### config.mk
export PLATFORM = asap7
export DESIGN_NAME = prog_mem_seq
export DESIGN_NICKNAME = d
export VERILOG_FILES = /design/src/rtl/prog_mem_seq.sv
export SDC_FILE = /design/constraint.sdc
export NUM_CORES = 1
export LEC_CHECK = 0
export BUFFER_PORTS_ARGS = -buffer_cell BUFx2_ASAP7_75t_R
export CAP_MARGIN = 20
export CELL_PAD_IN_SITES_DETAIL_PLACEMENT = 1
export CELL_PAD_IN_SITES_GLOBAL_PLACEMENT = 2
export CORE_ASPECT_RATIO = 0.6
export CORE_MARGIN = 1
export CORE_UTILIZATION = 42
export CORNER = WC
export CTS_CLUSTER_SIZE = 28
export DETAILED_ROUTE_END_ITERATION = 10
export PLACE_DENSITY_LB_ADDON = 0.1
export SLEW_MARGIN = 40
export SYNTH_ARGS = -nofsm -noshare
export SYNTH_HDL_FRONTEND = slang
export SYNTH_SLANG_ARGS = --single-unit
### constraint.sdc
# times in ps, capacitances in fF
create_clock -name clk -period 610 [get_ports clk]
set_input_delay 122 -clock clk [delete_from_list [all_inputs] [get_ports clk]]
set_output_delay 122 -clock clk [all_outputs]
set_load 5 [all_outputs]
### src/rtl/prog_mem_seq.sv
// Program memory with clear/load/fetch sequencer: DEPTH words of INSTR_W bits, 1-cycle fetch.
// Optional build macro PROG_MEM_PARITY_EN adds a stored even-parity bit, fetch_perr and inj_perr.
module prog_mem_seq #(
  parameter int                 INSTR_W   = 16,
  parameter int                 DEPTH     = 32,
  parameter int                 ADDR_W    = $clog2(DEPTH),
  parameter logic [INSTR_W-1:0] FILL_WORD = '0
) (
  input  logic               clk,
  input  logic               rst,
  input  logic               fetch_req,
  input  logic [ADDR_W-1:0]  fetch_addr,
  output logic               fetch_rdy,
  output logic               fetch_vld,
  output logic [INSTR_W-1:0] fetch_data,
  output logic               fetch_oor,
  input  logic               load_start,
  input  logic               load_vld,
  input  logic               load_last,
  input  logic [INSTR_W-1:0] load_data,
  output logic               load_rdy,
  output logic               load_done,
  output logic               busy
`ifdef PROG_MEM_PARITY_EN
  ,
  output logic               fetch_perr,
  input  logic               inj_perr
`endif
);

`ifdef PROG_MEM_PARITY_EN
  localparam int PAR_W = 1;
`else
  localparam int PAR_W = 0;
`endif
  localparam int                MEM_W     = INSTR_W + PAR_W;
  localparam logic [ADDR_W-1:0] LAST_ADDR = ADDR_W'(DEPTH - 1);
  localparam logic [31:0]       DEPTH_U   = DEPTH;

  typedef enum logic [1:0] {CLEAR, IDLE, LOAD} state_e;

  state_e               state_q, state_d;
  logic [ADDR_W-1:0]    ptr_q, ptr_d;
  logic                 fetch_vld_q, fetch_vld_d;
  logic                 fetch_oor_q, fetch_oor_d;
  logic [INSTR_W-1:0]   fetch_data_q, fetch_data_d;
  logic                 load_done_q, load_done_d;

  logic [MEM_W-1:0]     mem [DEPTH];
  logic                 mem_we;
  logic                 wr_from_load;
  logic [INSTR_W-1:0]   wr_data;
  logic [MEM_W-1:0]     wr_word;
  logic [ADDR_W-1:0]    rd_addr;
  logic [MEM_W-1:0]     rd_word;
  logic                 fetch_acc;
  logic                 fetch_in_range;

  // Sequencer: decides the write port, pointer and whether a fetch is accepted this cycle.
  // NOTE: every variable gets a default before the case so no path leaves one unassigned (no latches).
  always_comb begin
    state_d      = state_q;
    ptr_d        = ptr_q;
    mem_we       = 1'b0;
    wr_from_load = 1'b0;
    wr_data      = FILL_WORD;
    fetch_acc    = 1'b0;
    load_done_d  = 1'b0;
    unique case (state_q)
      CLEAR: begin
        mem_we = 1'b1;
        ptr_d  = ptr_q + ADDR_W'(1);
        if (ptr_q == LAST_ADDR) state_d = IDLE;
      end
      IDLE: begin
        if (load_start) begin
          ptr_d   = '0;
          state_d = LOAD;
        end else begin
          fetch_acc = fetch_req;
        end
      end
      LOAD: begin
        if (load_vld) begin
          mem_we       = 1'b1;
          wr_from_load = 1'b1;
          wr_data      = load_data;
          ptr_d        = ptr_q + ADDR_W'(1);
          if (load_last || ptr_q == LAST_ADDR) begin
            state_d     = IDLE;
            load_done_d = 1'b1;
          end
        end
      end
      default: state_d = CLEAR;
    endcase
  end

  // Fetch path: out-of-range addresses read a safe location and return FILL_WORD instead.
  always_comb begin
    fetch_in_range = 32'(fetch_addr) < DEPTH_U;
    rd_addr        = fetch_in_range ? fetch_addr : '0;
    rd_word        = mem[rd_addr];
    fetch_vld_d    = fetch_acc;
    fetch_oor_d    = fetch_acc && !fetch_in_range;
    fetch_data_d   = fetch_data_q;
    if (fetch_acc) fetch_data_d = fetch_in_range ? rd_word[INSTR_W-1:0] : FILL_WORD;
  end

`ifdef PROG_MEM_PARITY_EN
  logic fetch_perr_q, fetch_perr_d;

  // Stored bit makes the whole word XOR to 0; a nonzero XOR on read flags corruption.
  always_comb begin
    wr_word      = {(^wr_data) ^ (wr_from_load & inj_perr), wr_data};
    fetch_perr_d = fetch_acc && fetch_in_range && (^rd_word);
  end

  always_ff @(posedge clk) begin
    if (rst) fetch_perr_q <= 1'b0;
    else     fetch_perr_q <= fetch_perr_d;
  end

  assign fetch_perr = fetch_perr_q;
`else
  always_comb begin
    wr_word = wr_data;
  end
`endif

  // NOTE: sequential state uses non-blocking assignments so every flop samples pre-edge values.
  always_ff @(posedge clk) begin
    if (rst) begin
      state_q      <= CLEAR;
      ptr_q        <= '0;
      fetch_vld_q  <= 1'b0;
      fetch_oor_q  <= 1'b0;
      fetch_data_q <= FILL_WORD;
      load_done_q  <= 1'b0;
    end else begin
      state_q      <= state_d;
      ptr_q        <= ptr_d;
      fetch_vld_q  <= fetch_vld_d;
      fetch_oor_q  <= fetch_oor_d;
      fetch_data_q <= fetch_data_d;
      load_done_q  <= load_done_d;
    end
  end

  // NOTE: the array has no reset; the CLEAR sweep initialises it, which keeps it mappable to RAM.
  always_ff @(posedge clk) begin
    if (mem_we && !rst) mem[ptr_q] <= wr_word;
  end

  assign fetch_rdy  = (state_q == IDLE);
  assign load_rdy   = (state_q == LOAD);
  assign busy       = (state_q != IDLE);
  assign fetch_vld  = fetch_vld_q;
  assign fetch_oor  = fetch_oor_q;
  assign fetch_data = fetch_data_q;
  assign load_done  = load_done_q;

endmodule

Yosys cells after proc, flatten, opt, wreduce, memory -nomap -nowiden. Memories as Yosys holds them, arrays and structs flattened. A register that Yosys moved wholly into a read port is not among the register bits. Index checks and enable logic that the tools add are counted.

Bits in registers: 9. Input bits: 27. Output and inout port bits: 22. Memories: 1. RAM bits: 512. Logic and storage cells: 41.

Memories: mem (words 32, bits a word 16, rd ports 1, clocked after memory_dff 1, write ports 1, RTL line 49) `logic [MEM_W-1:0] mem [DEPTH];`.

Add/sub/neg operators: 1. Bitwise gates (word level): 2. Reduce and logical (&&, ||, !) cells: 8. Equal/unequal tests: 8. Muxes and demuxes: 17.

Operator list (number): two-way mux 16 bit (2); one-hot mux 5 bit (3 select lines) (1); two-way mux 5 bit (2); two-way mux 2 bit (4); two-way mux 1 bit (6); inequality test 2 x 1 -> 1 bit, second input constant (3); one-hot mux 2 bit (3 select lines) (1); adder 5 x 1 -> 5 bit, second input constant (1); equality test 5 bit, second input constant (1); inequality test 2 bit, second input constant (2); AND reduction 4 bit (1); AND reduction 3 bit (1); nonzero test 3 bit (1); OR reduction 3 bit (1); equality test 2 x 1 -> 1 bit, second input constant (1); equality test 2 bit, second input constant (1); zero test 2 bit (1); NOT 1 bit (2); one-hot mux 1 bit (2 select lines) (1); logical AND 1 bit (1); zero test 1 bit (1); logical OR 1 bit (1).

Logic depth before layout (Yosys ltp). Gate-level depths: netlist (run 1).

Depth after elaboration: 5. Mapped depth: 10.

Worst setup path after synthesis (run 1). OpenSTA, ideal clock, no wires.

Path type: input-to-reg. Start point: in fetch_addr[1]. End point: reg fetch_data_q[11], in the netlist fetch_data[11], read port of mem. Setup time: 7.9 ps. Slack: 122.6 ps. Path buffers: 4. Arrival: 479.5 ps. Cell stages on the path: 9. Path through: BUFx12f > AND2x4 > BUFx3 > BUFx3 > AO33x2 > OA21x2 > OR4x1 > OA211x2 > BUFx6f.

RTL lines: from (decl) (RTL line 12) `input logic [ADDR_W-1:0] fetch_addr,`; to (decl) (RTL line 46) `logic [INSTR_W-1:0] fetch_data_q, fetch_data_d;`.

Worst setup path in the final report (run 1).
Start point: reg state_q[0]. End point: out fetch_rdy.

Word-level cells in the longest chain between the ends: 1.

Ends and longest elaborated chain: from (decl) (RTL line 42) `state_e state_q, state_d;`; from (signal assigned) (RTL line 141) `state_q <= state_d;`; equality test 2 x 1 -> 1 bit (RTL line 155) `assign fetch_rdy = (state_q == IDLE);`; to (decl) (RTL line 13) `output logic fetch_rdy,`.

Every way passes these cells.

==> flow_metrics.tcl, run 1 <==
set metrics [dict create \
    rsz0062_at_grt "false" \
    synth_seq_cells 537 \
    max_stage_delay_ps 115 \
    hold_start "load_vld" \
    ant_nets 0 \
    min_path_type "primary input to flop" \
    grt_pass1_wl_um 13410 \
    hold_violations 0 \
    start_kind "flop" \
    cts_buffers 29 \
    grt_usage_pct 11.00 \
    grt_overflow 0 \
    fin_crit_ps 571.6 \
    min_period_over_period_pct 93.70 \
    holdWs_ps 25.19 \
    worst_ep_required_time_ps 488 \
    synth.net_count 2851 \
    wl_per_cell_um 3.068 \
    nets 2784 \
    arrival_ps 450 \
    async_reset_ff_share_pct 0 \
    drc 0 \
    power.density_nw_per_um2 4747 \
    drv_slew 0 \
    synthToLayoutAreaGrowth_pct 3.913 \
    ctsLongestPathBuffers 3 \
    endpoint_kind "output port" \
    dominantRegCellSynth "DFFHQNx1" \
    cp-startpoint "state_q[0]$_SDFFE_PP0P_" \
    worst_slew_pin_slew_ps 185.1 \
    clock.fmax_mhz 1750 \
    io_buffers 47 \
    dp_hpwl_um 6055 \
    p_leak_nw 4680 \
    r2r_start "state_q[0]$_SDFFE_PP0P_" \
    skew_ps 17.61 \
    h-tree-depth 1 \
    die_height_um 24.58 \
    status "complete, no violations" \
    vias_per_cell 8.053 \
    setup_tns_ps 0 \
    root_buffer "BUFx8" \
    syn_inst 2824 \
    drv_cap 0 \
    worst-setup-path-type "flop to output port" \
    grt_pass1_vias 21960 \
    crit_path_frequent_cell "INVx1" \
    synthDistinctLibCells 31 \
    ys_warn_count 1 \
    core_um2 842.3 \
    die_w_um 39.63 \
    grt_max_degree 50 \
    rows 83 \
    dieArea_um2 974.2 \
    firstDrtPassIters 4 \
    vias 24050 \
    cp_slowest_cell "DFFHQNx1" \
    final-setup-viol-count 0 \
    path_max_fanout 6 \
    syn_avg_cell_area_um2 0.1264 \
    ir_drop_v 0.003233 \
    path_cells "INVx1, NAND2x1, INVx1, BUFx2" \
    clock_latency_ps 149 \
    first_iter_violations 600 \
    drive_gt1_share_pct 20.12 \
    path_clk_slew_ps 27 \
    boundaryPins 49 \
    start_util_pct 42.37 \
    yosysSeqAreaShare_pct 43.87 \
    cts_tree "done" \
    n_antenna_cell 0 \
    clock-sinks 537 \
    netlist_area_um2 356.9 \
    routed_wl_um 9162 \
    place.gp.congestion 0.5726 \
    relSlewSlack_pct 42.15 \
]
## worst paths after layout
path | slack [ps] | cells after the start | end
max | 38 | 4 | fetch_rdy
min reg2reg | 98 | 2 | mem[28][10]$_DFFE_PP_
max reg2reg | 53 | 7 | mem[3][1]$_DFFE_PP_
min | 25 | 3 | state_q[1]$_SDFFE_PP0P_
## placed cells by master (no fill, tap or decap), types with 4 or more instances in the layout
| cell | count |
|---|---|
| AND4x1 | 14 |
| INVx2 | 5 |
| BUFx5 | 17 |
| BUFx10 | 7 |
| INVx5 | 4 |
| BUFx3 | 38 |
| AOI21x1 | 8 |
| OA211x2 | 187 |
| BUFx16f | 26 |
| AND2x2 | 8 |
| DFFHQNx1 | 536 |
| BUFx12f | 4 |
| BUFx12 | 5 |
| OR4x1 | 39 |
| NAND2x1 | 414 |
| BUFx4f | 4 |
| AND3x1 | 20 |
| OR2x2 | 8 |
| AO21x1 | 468 |
| OAI21x1 | 7 |
| OR3x1 | 13 |
| BUFx8 | 4 |
| BUFx6f | 19 |
| OR5x1 | 23 |
| OA21x2 | 81 |
| BUFx2 | 89 |
| INVx1 | 202 |
| NOR2x1 | 471 |
| AO33x2 | 40 |
## flip-flops by register name, indices dropped and copies added (netlist names)
signal / flops
mem: 512
fetch_data: 16
ptr_q: 5
state_q: 2
fetch_vld: 1
load_done: 1
## per-stage QoR
step | setup WS, ps | power (mW) | area [um^2] | util [%] | std cells
floorplan | 122.6 | 1.149 | 356.9 | - | 2824
global placement | 22.72 | 1.175 | 355.9 | 42.26 | 2923
detailed placement | 29.47 | 1.177 | 357.2 | 42.41 | 2929
CTS | 0.5075 | 1.769 | 369.6 | 43.88 | 2981
global route | 12.40 | 1.805 | 370.9 | 44.03 | 2986
finish | 38.44 | 1.760 | 370.9 | 44.03 | 2986
## worst max-delay path: cells and delay by family, from the launching register on
family | cells | cell delay [ps]
buffers and inverters | 3 | 131
flip-flops | 1 | 115
AND/OR/NAND/NOR | 1 | 53
## area by class of cell
| class | instances | area (um^2) |
|---|---|---|
| clock inverters | 6 | 0.5686 |
| clock buffers | 46 | 11.80 |
| tie cells | 1 | 0.04374 |
| well taps | 208 | 6.065 |
| inverters | 209 | 9.346 |
| repair buffers | 169 | 16.80 |
| multi-input cells | 1810 | 169.7 |
| fillers | 5147 | 471.4 |
| flip-flops and latches | 537 | 156.6 |
## cells by family (layout without fill, tap and decap cells)
logic type | Yosys count | in the layout | share of synthesized area (%)
AND/OR/NAND/NOR | 1016 | 1016 | 25.38
other | 1 | 1 | 0.01226
buffers and inverters | 476 | 430 | 8.579
AO/OA/AOI/OAI | 794 | 794 | 22.15
flip-flops | 537 | 537 | 43.87
## power by group
group	switching [mW]	internal, mW
logic	0.0872	0.107
registers	0.0406	0.910
clock network	0.289	0.321
total	0.417	1.34
## cell usage after synthesis, types with 9 or more instances
cell type / instances / area share, %
AND3x1: 20 / 0.49
AO33x2: 40 / 1.6
NAND2x1: 414 / 10
OR5x1: 23 / 0.75
OR4x1: 39 / 1.1
AO21x1: 468 / 11
BUFx3: 34 / 0.83
NOR2x1: 471 / 12
OA21x2: 81 / 2.3
OR3x1: 13 / 0.32
DFFHQNx1: 537 / 44
BUFx6f: 9 / 0.37
OA211x2: 187 / 6.1
BUFx2: 217 / 4.4
INVx1: 204 / 2.5
AND4x1: 14 / 0.40
## metal layers
metal / global-route usage, % / up-vias / wire, um
M1: - / 9197 / -
M2: 30.66 / 13780 / 4435
M3: 20.55 / 974 / 4066
M4: 1.549 / 96 / 549
M5: 0.9111 / 0 / 111
M6: 0 / 0 / 0
M7: 0 / - / 0
## timing repair
action	in CTS	in global routing
endpoints found under the setup margin	1	1
gates resized for setup	1	1
hold buffers	0	0
endpoints found under the hold margin	0	0
pin swaps	0	0
setup buffers	0	0
Note: power is estimated with default switching activity, not from simulation.
==> inputs of run 2 (changes only) <==
- ABC_AREA: not set -> 1
- CORE_UTILIZATION: 42 -> 43
==> flow_metrics.tcl, run 2 <==
set metrics [dict create \
    status "complete, no violations" \
    switchingPower_mw 0.4602 \
    regArea_um2 156.6 \
    netlist_top_cells_count "777 x NOR2x1, 537 x DFFHQNx1, 319 x OAI21x1, 314 x AO21x1, 178 x NAND2x1" \
    synth_seq_cells 537 \
    vias_per_cell 8.046 \
    intPower_mw 1.309 \
    fin_crit_ps 565.5 \
    path_buf_inv 4 \
    rsz0062_at_grt "false" \
    worst_ep_required_time_ps 730 \
    vias 25980 \
    layout_common_cells "777 x NOR2x1, 537 x DFFHQNx1, 319 x OAI21x1" \
    fin_util_pct 45.08 \
    yosysSeqAreaShare_pct 39.92 \
    io_buffers 47 \
    path_clk_slew_ps 26 \
    ctsLongestPathBuffers 3 \
    grt_usage_pct 11.27 \
    synthDistinctLibCells 27 \
    die_height_um 25.40 \
    min_path_type "primary input to flop" \
    drive_gt1_share_pct 16.96 \
    final-setup-viol-count 0 \
    cts_buffers 29 \
    first_iter_violations 458 \
    place_inst 3167 \
    switching_share_pct 25.95 \
    cts_resized 0 \
    syn_inst 3023 \
    grt_max_degree 45 \
    ys_warn_count 1 \
    path_max_fanout 9 \
    clock_latency_ps 148 \
    p_leak_nw 4971 \
    dpl_worst_slack_ps 37.37 \
    dieArea_um2 1041 \
    arrival_ps 685 \
    start_kind "flop" \
    fill_cells 5481 \
    power.density_nw_per_um2 4352 \
    synthToLayoutAreaGrowth_pct 3.906 \
    n_antenna_cell 0 \
    synth_top_cell_area_share_pct 39.92 \
    routed_wl_um 9876 \
    yosys.area.top_type "DFFHQNx1" \
    synth.net_count 3050 \
    synth_comb_area_leader "compound AO/OA/AOI/OAI gates" \
    worst-setup-path-type "flop to flop" \
    relSlewSlack_pct 41.20 \
    skew_ps 17.87 \
    endpoint_kind "flop" \
    multi_input_area_um2 204.7 \
    drv_slew 0 \
    min_period_over_period_pct 92.70 \
    start_util_pct 43.39 \
    nets 3019 \
    largest-register "mem" \
    die_w_um 40.99 \
    hold_violations 0 \
    route.m3.wl_um 4519 \
    syn_avg_cell_area_um2 0.1298 \
    wl_per_cell_um 3.059 \
    rows 86 \
    drc 0 \
    hold_buffers 0 \
    clock.fmax_mhz 1768 \
    h-tree-depth 1 \
    grt_overflow 0 \
    ant_nets 0 \
    synthXorXnorAreaFrac_pct 0 \
    wl_m4_um 485 \
    pwr-share-clk_pct 32.9 \
    dp_hpwl_um 6772 \
    yosys.area_share.simple_pct 22.96 \
    ir_drop_v 0.002287 \
    root_buffer "BUFx8" \
    async_reset_ff_share_pct 0 \
    core_um2 904.0 \
    final_cells 3229 \
    synth_area_leaders "DFFHQNx1 40%, NOR2x1 17%, OAI21x1 9.5%, AO21x1 7.0%, AOI211x1 4.7%" \
    firstDrtPassIters 4 \
    grt_pass1_wl_um 14470 \
    synth_compound_area_share_pct 29.22 \
    crit_family "simple AND/OR/NAND/NOR gates" \
    clock-sinks 537 \
    post_cts.repair.setup_buffers 0 \
    r2r_slack_ps 45 \
    dominantRegCellSynth "DFFHQNx1" \
    path_cells "INVx1, AO21x2, NOR2x2, AND3x2, NAND2x2, BUFx2, BUFx6f, BUFx6f, NOR2x1, AO21x2" \
    finalWorstSetupSlack_ps 44.54 \
    final_common_cell "NOR2x1" \
    synthAdderAreaFrac_pct 0 \
    largest_reg_flops 512 \
    setup_tns_ps 0 \
    p_comb_share_pct 13.8 \
    worst_slew_pin_slew_ps 188.2 \
    yosysMostFrequentCell "NOR2x1" \
    place.gp.congestion 0.5561 \
    netlist_area_um2 392.2 \
    max_stage_delay_ps 106 \
    wl_m2_um 4754 \
    boundaryPins 49 \
    cp_slowest_cell "AND3x2" \
    grt_pass1_vias 23710 \
    drv_cap 0 \
    cts_tree "done" \
    seqPwrFrac_pct 53.3 \
]
[run 2: cell types whose count changed after synthesis, sizes merged, moves of 39 or more]
cell / previous run / this run
AOI211: 1 / 106
NOR2: 472 / 778
OA21: 81 / 153
AO33: 40 / 0
AOI21: 8 / 74
OAI21: 7 / 319
OA211: 187 / 1
OR4: 39 / 0
AO21: 468 / 383
NAND2: 414 / 196
INV: 209 / 169
[run 2: cell type report]
| type | instances | share of cell area (%) |
|---|---|---|
| Multi-Input combinational cell | 2052 | 50.22 |
| Inverter | 169 | 1.864 |
| Tie cell | 1 | 0.01073 |
| Tap cell | 216 | 1.545 |
| Clock buffer | 47 | 2.701 |
| Sequential cell | 537 | 38.42 |
| Clock inverter | 5 | 0.1574 |
| Timing Repair Buffer | 202 | 5.083 |
[run 2: cell families after synthesis]
logic type / after synthesis
buf+inv: 433
flops: 537
compound gates: 1036
simple gates: 1016
other cells: 1
[run 2: worst paths after layout]
path / startpoint / cells past startpoint / endpoint
max: state_q[1]$_SDFFE_PP0P_ / 10 / mem[21][7]$_DFFE_PP_
min: load_vld / 4 / state_q[1]$_SDFFE_PP0P_
max reg2reg: state_q[1]$_SDFFE_PP0P_ / 10 / mem[21][7]$_DFFE_PP_
min reg2reg: mem[1][14]$_DFFE_PP_ / 2 / mem[1][14]$_DFFE_PP_
[run 2: power by group through the flow]
stage	clock network, mW	registers [mW]	logic, mW
floorplan	0	0.970	0.215
global placement	0	0.974	0.242
detailed placement	0	0.974	0.245
CTS	0.590	0.946	0.246
global route	0.614	0.948	0.258
finish	0.583	0.946	0.245
[run 2: stage by stage]
step	power (mW)	hold slack, ps	area (um^2)
4_1_cts	1.782	16.55	406.3
3_3_place_gp	1.215	99.15	393.6
3_5_place_dp	1.219	99.54	394.7
6_report	1.774	24.75	407.6
5_1_grt	1.820	16.02	407.6
2_1_floorplan	1.185	95.14	392.2
[run 2: routing by layer]
metal / track usage [%] / vias to the layer above / part of all wire [%]
M1: - / 9773 / -
M2: 30.63 / 15230 / 48
M3: 21.86 / 874 / 46
M4: 1.391 / 109 / 4.9
M5: 0.8767 / 0 / 1.2
M6: 0 / 0 / 0
M7: 0 / - / 0
[run 2: tightest hold or removal path: cells and delay by family]
family	cells	cell delay [ps]
AO/OA/AOI/OAI	2	36
buffers and inverters	2	34
==> inputs of run 3 (changes only) <==
- ABC_AREA: 1 -> 0
- CORE_UTILIZATION: 43 -> 45
- clock period: 610 -> 660 ps (I/O delays scaled with it)
==> flow_metrics.tcl, run 3 (synthesis gave the netlist of run 1 again) <==
set metrics [dict create \
    power.density_nw_per_um2 4361 \
    wl_m4_um 721 \
    layout_common_cells "537 x DFFHQNx1, 471 x NOR2x1, 468 x AO21x1" \
    clock-sinks 537 \
    fin_crit_ps 583.5 \
    ir_drop_v 0.002054 \
    start_util_pct 45.53 \
    min_path_type "primary input to flop" \
    cts_tree "done" \
    h-tree-depth 1 \
    min_period_over_period_pct 88.41 \
    skew_ps 19.29 \
    ant_nets 0 \
    hold_violations 0 \
    synthToLayoutAreaGrowth_pct 4.943 \
    dp_hpwl_um 5840 \
    finalWorstSetupSlack_ps 76.52 \
    grt_pass1_vias 21870 \
    vias_per_cell 8.164 \
    boundaryPins 49 \
    start_kind "flop" \
    firstDrtPassIters 4 \
    cts_buffers 29 \
    cp_slowest_cell "DFFHQNx1" \
    grt_usage_pct 11.74 \
    ctsLongestPathBuffers 3 \
    max_stage_delay_ps 121 \
    arrival_ps 451 \
    relSlewSlack_pct 39.69 \
    wl_per_cell_um 3.040 \
    drc 0 \
    root_buffer "BUFx8" \
    hold_buffers 0 \
    dpl-instance-area_um2 355.9 \
    vias 24390 \
    grt_overflow 0 \
    cts_resized 0 \
    worst-setup-path-type "flop to output port" \
    status "complete, no violations" \
    path_max_fanout 19 \
    drv_cap 0 \
    fill_cells 4937 \
    drive_gt1_share_pct 20.34 \
    final_common_cell "DFFHQNx1" \
    die_w_um 38.36 \
    routed_wl_um 9084 \
    nets 2792 \
    post_cts.repair.setup_buffers 0 \
    largest-register "mem" \
    first_iter_violations 596 \
    rows 80 \
    clock_latency_ps 153 \
    largest_reg_flops 512 \
    grt_max_degree 51 \
    dpl_worst_slack_ps 29.28 \
    io_buffers 47 \
    grt_pass1_wl_um 13330 \
    path_clk_slew_ps 29 \
    final-setup-viol-count 0 \
    worst_ep_required_time_ps 528 \
    p_leak_nw 4873 \
    place.gp.congestion 0.5668 \
    total_power_mw 1.633 \
    rsz0062_at_grt "false" \
    drv_slew 0 \
    core_um2 783.8 \
    fin_area_um2 374.5 \
    setup_tns_ps 0 \
    n_antenna_cell 0 \
    die_height_um 23.81 \
    route.m3.wl_um 3922 \
    clock.fmax_mhz 1714 \
    dieArea_um2 913.4 \
    endpoint_kind "output port" \
    worst_slew_pin_slew_ps 193.0 \
    wl_m2_um 4304 \
    path_cells "INVx2, NAND2x1, INVx1, BUFx2" \
]
[run 3: cell count changes in the layout (fill, tap and decap cells not counted), sizes merged, moves of 41 or more]
| cell | before | now |
|---|---|---|
| AO21 | 383 | 468 |
| AOI21 | 74 | 8 |
| AOI211 | 106 | 1 |
| INV | 173 | 214 |
| NAND2 | 196 | 414 |
| NOR2 | 778 | 472 |
| OA21 | 153 | 81 |
| OA211 | 1 | 187 |
| OAI21 | 319 | 7 |
[run 3: report_power, final]
part	switching [mW]	internal, mW
Clock	0.267	0.301
Combinational	0.0816	0.100
Sequential	0.0372	0.841
[run 3: area by class of cell]
type	instances	area, um^2	area share (%)
multi-input combinational	1810	169.7	45.30
sequential	537	156.6	41.81
timing repair buffer	177	20.59	5.497
clock buffer	48	12.00	3.204
inverter	209	9.346	2.495
tap	201	5.861	1.565
clock inverter	5	0.4666	0.1246
tie	1	0.04374	0.01168
[run 3: critical path: cells and delay by family, from the launching register on]
kind / cells / cell delay [ps]
DFF: 1 / 121
buffers and inverters: 3 / 133
and+or+nand+nor: 1 / 45
[run 3: worst paths after layout]
| path | from | depth (start not counted) | endpoint | slack [ps] |
|---|---|---|---|---|
| worst min register to register | mem[30][15]$_DFFE_PP_ | 2 | mem[30][15]$_DFFE_PP_ | 98 |
| worst max register to register | state_q[1]$_SDFFE_PP0P_ | 7 | mem[2][1]$_DFFE_PP_ | 82 |
| worst max-delay path | state_q[1]$_SDFFE_PP0P_ | 4 | load_rdy | 77 |
| worst min-delay path | load_last | 4 | load_done$_SDFF_PP0_ | 32 |
[run 3: stage by stage]
stage	utilization [%]	hold WS, ps	instances
detailed placement	45.40	97.38	2906
global route	47.78	24.15	2988
floorplan	-	94.70	2824
finish	47.78	31.69	2988
CTS	46.99	25.24	2959
global placement	45.20	97.28	2897
[run 3: layer usage]
layer | global-route usage [%] | vias up | share of wire [%]
M1 | - | 9214 | -
M2 | 32.23 | 13930 | 47
M3 | 21.53 | 1118 | 43
M4 | 2.531 | 128 | 7.9
M5 | 1.097 | 0 | 1.5
M6 | 0 | 0 | 0
M7 | 0 | - | 0
